$ cat src/rtl/mips_mem_arbiter.sv
// rtl/mips_mem_arbiter.sv - fetch/data master arbiter for the single MIPS memory bus
// Optional round-robin arbitration under contention: define MIPS_ARB_RR_EN.
module mips_mem_arbiter #(
    parameter int ADDR_W = 32,
    parameter int DATA_W = 32
) (
    input  logic                clk,
    input  logic                rst_n,
    input  logic [ADDR_W-1:0]   i_address,
    input  logic                i_read,
    output logic                i_waitrequest,
    output logic [DATA_W-1:0]   i_readdata,
    input  logic [ADDR_W-1:0]   d_address,
    input  logic                d_read,
    input  logic                d_write,
    input  logic [DATA_W-1:0]   d_writedata,
    input  logic [DATA_W/8-1:0] d_byteenable,
    output logic                d_waitrequest,
    output logic [DATA_W-1:0]   d_readdata,
    output logic [ADDR_W-1:0]   mem_address,
    output logic                mem_read,
    output logic                mem_write,
    output logic [DATA_W-1:0]   mem_writedata,
    output logic [DATA_W/8-1:0] mem_byteenable,
    input  logic                mem_waitrequest,
    input  logic [DATA_W-1:0]   mem_readdata,
    output logic                busy
);

    typedef enum logic [1:0] {
        IDLE  = 2'b00,
        GNT_I = 2'b01,
        GNT_D = 2'b10
    } state_t;

    state_t state, state_nxt;
    logic   last_d, last_d_nxt;
    logic   i_req, d_req, grant_d;

    assign i_req = i_read;
    assign d_req = d_read | d_write;

`ifdef MIPS_ARB_RR_EN
    // Under contention the master that was not served last wins.
    assign grant_d = d_req & (~i_req | ~last_d);
`else
    assign grant_d = d_req;
`endif

    always_ff @(posedge clk or negedge rst_n) begin
        if (!rst_n) begin
            state  <= IDLE;
            last_d <= 1'b0;
        end else begin
            state  <= state_nxt;
            last_d <= last_d_nxt;
        end
    end

    always_comb begin
        state_nxt      = state;
        last_d_nxt     = last_d;
        mem_address    = '0;
        mem_read       = 1'b0;
        mem_write      = 1'b0;
        mem_writedata  = '0;
        mem_byteenable = '0;
        i_waitrequest  = 1'b1;
        i_readdata     = '0;
        d_waitrequest  = 1'b1;
        d_readdata     = '0;
        case (state)
            IDLE: begin
                if (grant_d)    state_nxt = GNT_D;
                else if (i_req) state_nxt = GNT_I;
            end
            GNT_I: begin
                mem_address    = i_address;
                mem_read       = i_read;
                mem_byteenable = '1;
                if (!mem_waitrequest) begin
                    i_waitrequest = 1'b0;
                    i_readdata    = mem_readdata;
                    state_nxt     = IDLE;
                    last_d_nxt    = 1'b0;
                end
            end
            GNT_D: begin
                // A simultaneous read and write is treated as a write.
                mem_address    = d_address;
                mem_write      = d_write;
                mem_read       = d_read & ~d_write;
                mem_writedata  = d_writedata;
                mem_byteenable = d_byteenable;
                if (!mem_waitrequest) begin
                    d_waitrequest = 1'b0;
                    d_readdata    = mem_readdata;
                    state_nxt     = IDLE;
                    last_d_nxt    = 1'b1;
                end
            end
            default: state_nxt = IDLE;
        endcase
    end

    assign busy = (state != IDLE);

endmodule

$ cat config.mk
export PLATFORM = ihp-sg13g2
export DESIGN_NAME = mips_mem_arbiter
export DESIGN_NICKNAME = d
export VERILOG_FILES = /design/src/rtl/mips_mem_arbiter.sv
export SDC_FILE = /design/constraint.sdc
export NUM_CORES = 1
export LEC_CHECK = 0
export ABC_CLOCK_PERIOD_IN_PS = 2150
export BUFFER_PORTS_ARGS = -buffer_cell sg13g2_buf_1
export CORE_ASPECT_RATIO = 0.7
export CORE_UTILIZATION = 31
export CTS_BUF_LIST = sg13g2_buf_8 sg13g2_buf_16
export DETAILED_ROUTE_END_ITERATION = 8
export GPL_TIMING_DRIVEN = 0
export PLACE_DENSITY = 0.88
export SETUP_SLACK_MARGIN = 0.5
export SKIP_LAST_GASP = 1
export SYNTH_ARGS = -nofsm -noshare
export SYNTH_HDL_FRONTEND = slang
export SYNTH_SLANG_ARGS = --single-unit
export TNS_END_PERCENT = 20
$ cat constraint.sdc
create_clock -name clk -period 2.15 [get_ports clk]
set_input_delay 0.43 -clock clk [delete_from_list [all_inputs] [get_ports clk]]
set_output_delay 0.43 -clock clk [all_outputs]
set_load 0.02 [all_outputs]
* After elaboration in Yosys (flattened, before gate mapping)
Index checks and enable logic that the tools add are counted.
W data, S select, Z words.
** Cells by class
- Eq/ne operators :: 4
- Multiplexer cells :: 15
- Bitwise gates (word level) :: 3
- Reductions and logical operators :: 4
** Operator list (number)
- $mux W32 :: 4
- $pmux W32 S2 :: 1
- $pmux W4 S2 :: 1
- $mux W2 :: 3
- $mux W1 :: 4
- $pmux W2 S2 :: 1
- $ne A3 B3 Y1 const B :: 1
- $eq A2 B1 Y1 const B :: 1
- $eq A2 B2 Y1 const B :: 1
- $logic_not A2 Y1 :: 1
- $ne A2 B2 Y1 const B :: 1
- $pmux W1 S2 :: 1
- $reduce_and A2 Y1 :: 1
- $reduce_bool A2 Y1 :: 1
- $reduce_or A2 Y1 :: 1
- $and A1 B1 Y1 :: 1
- $not A1 Y1 :: 1
- $or A1 B1 Y1 :: 1
** Storage, ports and cells
- Bits in registers :: 2
- Input port bits :: 138
- Logic and storage cells :: 27

* Logic depth before layout (Yosys ltp)
Gate-level depths: netlist of run 1.
- Word-level depth :: 4
- Depth in mapped cells :: 5
- Mapped depth without buffers :: 3

* Worst setup path after synthesis of run 1
Ideal clock, no wire load.
- Path kind :: input-to-output
- Start :: in mem_waitrequest
- End :: out d_readdata[24]
- Arrival :: 797 ps
- Required time :: 1720 ps
- Slack :: 923 ps
- Stages :: 3
- Path buffers :: 1
- Path through :: buf_1 -> nand2b_1 -> nor2_1
** On the way
- Word-level cells in the longest chain between the ends :: 2
** Ends and longest elaborated chain
- start: declaration :: RTL line 25 : input logic mem_waitrequest,
- $mux W32 :: RTL line 95 : if (!mem_waitrequest) begin
- $mux W32 :: RTL line 72 : case (state)
- end: declaration :: RTL line 19 : output logic [DATA_W-1:0] d_readdata,
Every way passes these cells.

* Worst setup path in the final report of run 1
- Start :: reg state[0]
- End :: out mem_address[25]
** On the way
- Word-level cells in the longest chain between the ends :: 2
- Elaborated cells between the ends (all ways) :: 3
** Ends and longest elaborated chain
- start: declaration :: RTL line 36 : state_t state, state_nxt;
- start signal: assignment :: RTL line 55 : state <= state_nxt;
- $eq A2 B2 Y1 or $eq A2 B1 Y1 (tied branches) :: RTL line 72
- $pmux W32 S2 (*) :: RTL line 72
- end: declaration :: RTL line 20 : output logic [ADDR_W-1:0] mem_address,
Mark *: on every way between the ends. The rest lies on a longest branch, timed or not.

==> results.json, run 1 <==
{
  "relSlewSlack_pct": 93.3,
  "metal4_wirelength_um": 348,
  "io_pins": 275,
  "vias": 2551,
  "num_tap_cells": 0,
  "status": "finished clean",
  "place_area_um2": 4380,
  "antenna_found_initial": 0,
  "leakage_uw": 0.169,
  "grt_pass1_wl_mm": 18.4,
  "wire_per_inst_um": 25.0,
  "drt-total-wl_mm": 13.4,
  "cp-end-kind": "output pin",
  "synth_warnings": 1,
  "rows": 18,
  "reg2reg_slack_ps": 1550,
  "clock_sinks": 2,
  "switching_share_pct": 52.9,
  "die_w_um": 137,
  "worstPathArrival_ps": 1180,
  "final-hold-violation-count": 0,
  "die_area_um2": 14500,
  "firstDrtPassIters": 4,
  "cts.clk_slew.worst_paths_ps": 20,
  "synth_largest_area_cell": "nor2_1",
  "top_register": "state",
  "postRouteAntennaNets": 0,
  "final_period_minus_worst_setup_slack_ps": 1610,
  "layout_commonest_cell": "buf_1",
  "finalMaxSlewViolations": 0,
  "p_clk_share_pct": 8.1,
  "drive_gt1_share_pct": 6.89,
  "clockBufferDepth": 2,
  "port_buffers": 274,
  "finalNetCount": 677,
  "cts_buffers": 3,
  "seqPwrFrac_pct": 5.1,
  "clock_tree.root_cell": "buf_8",
  "dp.final_hpwl_mm": 12.4,
  "grt_pass1_vias": 2460,
  "worst_slew_pin_slew_ps": 167,
  "fill_cells": 449,
  "cp-start-kind": "register",
  "clk_latency_ps": 120,
  "ctsHoldBuffers": 0,
  "setup_violations": 0,
  "drtIter0Drc": 114,
  "cts_setup_buffers": 0,
  "crit_type": "reg2out",
  "htree_num_levels": 1,
  "max_freq_mhz": 622,
  "synth-seq-area-share_pct": 4.37,
  "finalClockSkew_ps": 0.101,
  "synthesis.area_um2": 2240,
  "stdcell_area_um2": 4480,
  "die_h_um": 106,
  "power_frac_comb_pct": 86.8,
  "max-cap-violations": 0,
  "rsz0062_at_grt": "yes",
  "timing.final.crit_share_pct": 74.8,
  "grt_max_degree": 9,
  "internal_power_uw": 734,
  "synth.net_count": 377,
  "gr-usage-all-layers_pct": 11.5,
  "p_switching_uw": 824,
  "drv_fanout": 0,
  "mostFrequentLayoutCells": "287 x buf_1, 66 x nor2_1, 36 x nand2b_1",
  "cp.required_ps": 1720,
  "hp-class": "reg2reg",
  "drc": 0,
  "irDropWorstVdd_uv": 5570,
  "grt_overflow": 0,
  "syn2layout_area_growth_pct": 100,
  "post_drt_via_cell_ratio": 4.75,
  "power_density_nw_per_um2": 347,
  "place_congestion": 0.585,
  "netlist_instances": 239,
  "cts_tree": "done",
  "tns_ps": 0,
  "syn-mean-instance-area_um2": 9.38,
  "worst-path-max-fanout": 8,
  "diodes": 0,
  "largest_register_ffs": 2,
  "routedLengthmetal2_mm": 8.07,
  "ys_ff_latch": 2,
  "largestRegisters": "state x2",
  "initial_utilization_pct": 32.5,
  "dr_wl_metal3_mm": 4.98,
  "core_um2": 6890,
  "synth_top_area_share_pct": 21.4,
  "yosysUniqueCellTypes": 15,
  "synthTopCellsByArea": "nor2_1 21%, a22oi_1 16%, nand2b_1 15%"
}
-- path summary, 6_finish.rpt --
kind	cells past startpoint	end	start
setup / recovery	8	mem_address[25]	state[0]$_DFFE_PN0P_
max in group asynchronous	1	state[0]$_DFFE_PN0P_	rst_n
setup reg to reg	3	state[1]$_DFFE_PN0P_	state[1]$_DFFE_PN0P_
hold reg to reg	1	state[1]$_DFFE_PN0P_	state[0]$_DFFE_PN0P_
min in group asynchronous	1	state[0]$_DFFE_PN0P_	rst_n
hold / removal	1	state[1]$_DFFE_PN0P_	state[0]$_DFFE_PN0P_
-- per-layer routing --
metal	GRT usage, %	share of wire, %
Metal2	33.0	60
Metal3	15.2	37
Metal4	0	2.6
Metal5	0	0.21
-- metrics by stage --
stage	setup WS, ps	hold WS, ps	cells	util, %	total power [uW]
floorplan	923	303	239	-	960
global placement	624	341	513	61.4	1360
detailed placement	444	340	534	63.6	1430
CTS	489	304	537	64.7	1570
global route	470	315	537	65.1	1670
finish	542	303	537	65.1	1560
-- cell usage after synthesis --
| library cell | count |
|---|---|
| nand2_1 | 1 |
| buf_1 | 5 |
| a21o_1 | 4 |
| nor2b_1 | 3 |
| nor2_1 | 66 |
| nor2b_2 | 2 |
| buf_2 | 7 |
| a22oi_1 | 34 |
| inv_1 | 33 |
| buf_8 | 11 |
| and2_1 | 33 |
| o21ai_1 | 1 |
| dfrbpq_1 | 2 |
| nand2b_1 | 36 |
| or2_1 | 1 |
-- cell families after synthesis --
| logic type | synth area share [%] |
|---|---|
| flip-flops | 4.37 |
| AO/OA/AOI/OAI | 19.1 |
| AND/OR/NAND/NOR | 52.4 |
| buffers and inverters | 24.1 |
-- area by class of cell --
type	count	area (um2)	area share, %
inverter	33	180	4.01
multi-input combinational	181	1600	35.8
sequential	2	99.8	2.23
clock buffer	3	70.8	1.58
buffer	23	359	8.01
timing repair buffer	295	2170	48.4
-- critical path: stages, from the launching register on --
cell      delay [ps]
dfrbpq_2         220
nor2b_2          140
buf_8             90
buf_2            130
buf_8            100
buf_2            120
a22oi_1           70
inv_1             40
buf_1            140
-- power groups by stage --
| stage | Combinational, uW | Clock, uW | Sequential [uW] |
|---|---|---|---|
| floorplan | 883 | 0 | 76.5 |
| global placement | 1280 | 0 | 79.0 |
| detailed placement | 1350 | 0 | 79.1 |
| CTS | 1360 | 126 | 79.3 |
| global route | 1460 | 130 | 81.0 |
| finish | 1350 | 126 | 79.4 |
-- repair_timing --
| item | CTS | global route |
|---|---|---|
| setup endpoints to repair | 29 | 60 |
| resized for setup | 5 | 10 |
| gates cloned | 0 | 0 |
(Power assumes the default switching activity.)
==> inputs of run 2 (changes only) <==
--- a/config.mk
+++ b/config.mk
@@ -5,14 +5,15 @@
 export SDC_FILE = /design/constraint.sdc
 export NUM_CORES = 1
 export LEC_CHECK = 0
-export ABC_CLOCK_PERIOD_IN_PS = 2150
+export ABC_AREA = 1
+export ABC_CLOCK_PERIOD_IN_PS = 1700
 export BUFFER_PORTS_ARGS = -buffer_cell sg13g2_buf_1
 export CORE_ASPECT_RATIO = 0.7
-export CORE_UTILIZATION = 31
+export CORE_UTILIZATION = 30
 export CTS_BUF_LIST = sg13g2_buf_8 sg13g2_buf_16
 export DETAILED_ROUTE_END_ITERATION = 8
 export GPL_TIMING_DRIVEN = 0
-export PLACE_DENSITY = 0.88
+export PLACE_DENSITY = 0.84
 export SETUP_SLACK_MARGIN = 0.5
 export SKIP_LAST_GASP = 1
 export SYNTH_ARGS = -nofsm -noshare
==> constraint.sdc (replaced) <==
create_clock -name clk -period 1.7 [get_ports clk]
set_input_delay 0.34 -clock clk [delete_from_list [all_inputs] [get_ports clk]]
set_output_delay 0.34 -clock clk [all_outputs]
set_load 0.02 [all_outputs]
==> run 2 against run 1 <==
Flip-flop and latch count is the same. Largest power group unchanged. Critical endpoint is now d_readdata[26]. Final area rose by 21%. Cell count rose by 8.2%. Critical path depth unchanged. Sequential power increased by 24%. Wire length grew 6.3%.
==> results.json, run 2 <==
{
  "final_period_minus_worst_setup_slack_ps": 1360,
  "worstPathArrival_ps": 1020,
  "core_um2": 7550,
  "timing.final.crit_share_pct": 79.9,
  "stdcell_area_um2": 5410,
  "vias": 2683,
  "synth_top_area_share_pct": 15.8,
  "ctsHoldBuffers": 0,
  "place_congestion": 0.649,
  "syn-mean-instance-area_um2": 8.66,
  "firstDrtPassIters": 4,
  "cp_slowest_cell": "dfrbpq_2",
  "rows": 19,
  "tns_ps": 0,
  "crit_type": "reg2out",
  "synthesis.area_um2": 2350,
  "synth_largest_area_cell": "inv_1",
  "cp-start-kind": "register",
  "gr-usage-all-layers_pct": 11.4,
  "dr_wl_metal3_mm": 5.78,
  "place_area_um2": 4450,
  "largestRegisters": "state x2",
  "io_pins": 275,
  "synth-seq-area-share_pct": 4.17,
  "finalMaxSlewViolations": 0,
  "synth.net_count": 409,
  "cts_buffers": 3,
  "switching_share_pct": 50.1,
  "grt_max_degree": 9,
  "grt_pass1_vias": 2561,
  "fin_ws_ps": 342,
  "grt_overflow": 0,
  "setup_violations": 0,
  "post-place-ws_ps": 54.9,
  "yosysMostFrequentCell": "inv_1",
  "top_register": "state",
  "postRouteAntennaNets": 0,
  "p_switching_uw": 1170,
  "die_w_um": 141,
  "ys_ff_latch": 2,
  "final-hold-violation-count": 0,
  "synthTopCellsByArea": "inv_1 16%, nor2_2 14%, o21ai_1 13%",
  "synth_ff_type": "dfrbpq_1",
  "irDropWorstVdd_uv": 12100,
  "max_freq_mhz": 737,
  "finalPower_uw": 2330,
  "post_drt_via_cell_ratio": 4.62,
  "syn2layout_area_growth_pct": 131,
  "clockBufferDepth": 2,
  "port_buffers": 274,
  "finalClockSkew_ps": 0.543,
  "cts.clk_slew.worst_paths_ps": 20,
  "hp-class": "reg2reg",
  "routedLengthmetal2_mm": 8.03,
  "htree_num_levels": 1,
  "slowest_delay_ps": 200,
  "num_tap_cells": 0,
  "antenna_found_initial": 0,
  "power_frac_comb_pct": 89.0,
  "drtIter0Drc": 142,
  "yosysUniqueCellTypes": 17,
  "leakage_uw": 0.185,
  "initial_utilization_pct": 31.1,
  "status": "finished clean",
  "worst_slew_pin_slew_ps": 125,
  "cp.required_ps": 1360,
  "metal4_wirelength_um": 465,
  "grt_pass1_wl_mm": 19.7,
  "layout_commonest_cell": "buf_1",
  "netlist_instances": 271,
  "cp-end-kind": "output pin",
  "cts_tree": "done",
  "seqPwrFrac_pct": 4.2,
  "timing.hold.ws_ps": 359,
  "drt-total-wl_mm": 14.3,
  "mostFrequentLayoutCells": "189 x buf_1, 96 x buf_2, 68 x inv_1",
  "largest_register_ffs": 2,
  "relSlewSlack_pct": 95.0,
  "rsz0062_at_grt": "yes",
  "power_density_nw_per_um2": 431,
  "synth_common_cells": "68 x inv_1, 37 x nor2_1, 35 x nand2_1",
  "p_clk_share_pct": 6.8,
  "drc": 0,
  "crit_family": "buffers and inverters",
  "wire_per_inst_um": 24.6,
  "dp.final_hpwl_mm": 11.8,
  "die_h_um": 109,
  "drive_gt1_share_pct": 33.9,
  "internal_power_uw": 1160,
  "max-cap-violations": 0,
  "synth_warnings": 1,
  "crit_buf_inv": 5,
  "clock_sinks": 2,
  "finalNetCount": 721,
  "path_cells": "inv_4 -> nor2_2 -> buf_2 -> nand2_2 -> buf_8 -> buf_8 -> nor2_1 -> buf_2",
  "drv_fanout": 0,
  "worst-path-max-fanout": 8,
  "diodes": 0,
  "clk_latency_ps": 120,
  "die_area_um2": 15300,
  "clock_tree.root_cell": "buf_8"
}
## run 2: cell count changes in the layout (fill, tap and decap cells not counted), sizes merged, moves of 4 or more
cell    previous run  this run
inv               33        72
nand2              1        37
nand2b            36         1
a22oi             34         0
and2              33         0
o21ai              1        34
nor2b              5        32
buf              321       326
nand3              0         4
## run 2: cells by family after synthesis
group,synth area share [%]
simple gates,51.9
compound gates,15.3
buf+inv,28.1
flops,4.17
xor+xnor,0.618
## run 2: power groups by stage
stage / clock network [uW] / registers [uW] / logic (uW)
global route: 164 / 99.5 / 2210
global placement: 0 / 96.7 / 1470
finish: 159 / 98.6 / 2080
detailed placement: 0 / 97.6 / 1550
CTS: 159 / 95.2 / 1920
floorplan: 0 / 95.9 / 962
## run 2: per-stage QoR
stage	std cells	util (%)
3_3_place_gp	545	57.4
6_report	581	71.7
2_1_floorplan	271	-
3_5_place_dp	561	59.0
4_1_cts	579	68.0
5_1_grt	581	71.7
## run 2: worst paths after layout
kind,from,end,slack (ps),cells past startpoint
hold / removal,state[0]$_DFFE_PN0P_,state[0]$_DFFE_PN0P_,360,2
setup reg to reg,state[1]$_DFFE_PN0P_,state[0]$_DFFE_PN0P_,1020,5
setup / recovery,state[1]$_DFFE_PN0P_,d_readdata[26],340,8
max in group asynchronous,rst_n,state[0]$_DFFE_PN0P_,1270,1
hold reg to reg,state[0]$_DFFE_PN0P_,state[0]$_DFFE_PN0P_,360,2
min in group asynchronous,rst_n,state[1]$_DFFE_PN0P_,410,1
## run 2: area by class of cell
cell class	count	area (um2)
sequential	2	102
buffer	16	301
multi-input combinational	181	1670
fill	402	2140
timing repair buffer	307	2860
inverter	72	410
clock buffer	3	70.8
## run 2: per-layer routing
metal | global-route usage, % | vias up | share of wire [%]
Metal1 | - | 1403 | -
Metal2 | 30.4 | 1203 | 56
Metal5 | 0 | - | 0
Metal4 | 0.0599 | 0 | 3.3
Metal3 | 16.9 | 77 | 40
## run 2: worst register-to-register path: stages (launching register included)
cell      delay [ps]
dfrbpq_2         200
buf_1             90
xor2_1           110
nand2_1           70
nand3_1           50
nand2_1           40
## run 2: what timing repair did
item | CTS | global route
endpoints found under the setup margin | 133 | 133
resized for setup | 140 | 43
endpoints found under the hold margin | 0 | 0
setup buffers | 15 | 2
pin swaps | 7 | 2
==> inputs of run 3 (changes only) <==
--- a/config.mk
+++ b/config.mk
@@ -5,15 +5,15 @@
 export SDC_FILE = /design/constraint.sdc
 export NUM_CORES = 1
 export LEC_CHECK = 0
-export ABC_AREA = 1
-export ABC_CLOCK_PERIOD_IN_PS = 1700
+export ABC_AREA = 0
+export ABC_CLOCK_PERIOD_IN_PS = 1300
 export BUFFER_PORTS_ARGS = -buffer_cell sg13g2_buf_1
 export CORE_ASPECT_RATIO = 0.7
-export CORE_UTILIZATION = 30
+export CORE_UTILIZATION = 29
 export CTS_BUF_LIST = sg13g2_buf_8 sg13g2_buf_16
 export DETAILED_ROUTE_END_ITERATION = 8
 export GPL_TIMING_DRIVEN = 0
-export PLACE_DENSITY = 0.84
+export PLACE_DENSITY = 0.83
 export SETUP_SLACK_MARGIN = 0.5
 export SKIP_LAST_GASP = 1
 export SYNTH_ARGS = -nofsm -noshare
==> constraint.sdc (replaced) <==
create_clock -name clk -period 1.3 [get_ports clk]
set_input_delay 0.26 -clock clk [delete_from_list [all_inputs] [get_ports clk]]
set_output_delay 0.26 -clock clk [all_outputs]
set_load 0.02 [all_outputs]
==> run 3 against run 2 <==
Critical endpoint is now mem_address[23]. Wire length is 22% higher. First-iteration DRC count is 84% higher. Highest routed layer is now Metal5. Core utilization up 14 points.
==> results.json, run 3 (synthesis results as in run 1) <==
{
  "status": "finished clean",
  "htree_num_levels": 1,
  "die_area_um2": 15200,
  "drv_fanout": 0,
  "drive_gt1_share_pct": 41.7,
  "worst_slew_pin_slew_ps": 163,
  "place_area_um2": 4680,
  "setup_violations": 0,
  "largest_register_ffs": 2,
  "cp_slowest_cell": "dfrbpq_2",
  "die_w_um": 140,
  "relSlewSlack_pct": 93.5,
  "diodes": 0,
  "layout_commonest_cell": "buf_1",
  "clock_sinks": 2,
  "cp-end-kind": "output pin",
  "timing.hold.ws_ps": 334,
  "max-cap-violations": 0,
  "timing.final.crit_share_pct": 98.9,
  "r2r.worst_path.cells": 4,
  "ctsHoldBuffers": 0,
  "port_buffers": 274,
  "worstPathArrival_ps": 1030,
  "cp-start-kind": "register",
  "crit_type": "reg2out",
  "final_util_pct": 85.9,
  "power_density_nw_per_um2": 649,
  "rsz0062_at_grt": "yes",
  "worst-path-max-fanout": 8,
  "slowest_delay_ps": 210,
  "die_h_um": 109,
  "worst-path-stages": 8,
  "drt-total-wl_mm": 17.4,
  "grt_max_degree": 9,
  "top_register": "state",
  "cp_common_cell": "buf_16",
  "antenna_found_initial": 0,
  "syn2layout_area_growth_pct": 188,
  "rows": 19,
  "dr_wl_metal3_mm": 6.47,
  "cts_tree": "done",
  "drtIter0Drc": 261,
  "vias": 2934,
  "finalMaxSlewViolations": 0,
  "core_um2": 7520,
  "crit_family": "buffers and inverters",
  "cp.required_ps": 1040,
  "crit_buf_inv": 6,
  "metal4_wirelength_mm": 1.38,
  "final_period_minus_worst_setup_slack_ps": 1290,
  "routedLengthmetal2_mm": 9.50,
  "initial_utilization_pct": 29.8,
  "place_congestion": 0.628,
  "firstDrtPassIters": 4,
  "max_freq_mhz": 778,
  "wire_per_inst_um": 31.3,
  "leakage_uw": 0.168,
  "finalPower_uw": 4190,
  "mostFrequentLayoutCells": "205 x buf_1, 60 x nor2_2, 58 x buf_8",
  "dp.final_hpwl_mm": 12.2,
  "finalClockSkew_ps": 0.0968,
  "final-hold-violation-count": 0,
  "num_tap_cells": 0,
  "stdcell_area_um2": 6450,
  "grt_pass1_wl_mm": 22.5,
  "irDropWorstVdd_uv": 9370,
  "clk_latency_ps": 120,
  "clockBufferDepth": 2,
  "cts.clk_slew.worst_paths_ps": 20,
  "path_cells": "nor2b_2 -> buf_8 -> buf_16 -> buf_16 -> buf_16 -> a22oi_1 -> inv_2 -> buf_8",
  "tns_ps": 0,
  "post_drt_via_cell_ratio": 5.30,
  "largestRegisters": "state x2",
  "drc": 0,
  "grt_overflow": 0,
  "hp-class": "in2async",
  "cts_buffers": 3,
  "finalNetCount": 694,
  "io_pins": 275,
  "postRouteAntennaNets": 0,
  "gr-usage-all-layers_pct": 13.4,
  "clock_tree.root_cell": "buf_8",
  "grt_pass1_vias": 2732
}
## run 3: through the flow
| step | instances | setup WS, ps |
|---|---|---|
| CTS | 547 | 88.2 |
| global placement | 513 | 113 |
| global route | 554 | -36.1 |
| finish | 554 | 14.3 |
| floorplan | 239 | 396 |
| detailed placement | 534 | -178 |
## run 3: worst paths after layout
kind,from,end,slack (ps)
min in group clk,state[0]$_DFFE_PN0P_,state[1]$_DFFE_PN0P_,390
max reg2reg,state[1]$_DFFE_PN0P_,state[1]$_DFFE_PN0P_,530
max,state[0]$_DFFE_PN0P_,mem_address[23],10
min,rst_n,state[0]$_DFFE_PN0P_,330
min reg2reg,state[0]$_DFFE_PN0P_,state[1]$_DFFE_PN0P_,390
max in group asynchronous,rst_n,state[1]$_DFFE_PN0P_,950
## run 3: final cells by class
| class | count | area, um2 |
|---|---|---|
| repair buffers | 312 | 3630 |
| multi-input cells | 181 | 1830 |
| fillers | 264 | 1060 |
| plain buffers | 23 | 590 |
| inverters | 33 | 236 |
| flip-flops and latches | 2 | 102 |
| clock buffers | 3 | 70.8 |
## run 3: report_power, final
| part | total [uW] | internal, uW | switching (uW) |
|---|---|---|---|
| clock | 210 | 169 | 41.5 |
| sequential | 132 | 113 | 19.6 |
| combinational | 3850 | 2120 | 1730 |
## run 3: repair_timing
| item | in CTS | in global routing |
|---|---|---|
| pin swaps | 26 | 9 |
| gates resized for setup | 188 | 28 |
| hold endpoints to repair | 0 | 0 |
| setup endpoints to repair | 138 | 139 |
| setup buffers | 10 | 7 |
## run 3: worst reg2reg max path, delay by kind of cell (launching register included)
family | cells | stage delay [ps]
DFF | 1 | 210
buffers and inverters | 1 | 120
and+or+nand+nor | 2 | 240
AOI/OAI and AO/OA | 1 | 60
## run 3: per-layer routing
layer | global-route usage [%] | part of all wire, % | vias up
Metal2 | 36.8 | 55 | 1370
Metal5 | 0 | 0.092 | -
Metal1 | - | - | 1373
Metal3 | 18.3 | 37 | 189
Metal4 | 0.694 | 7.9 | 2
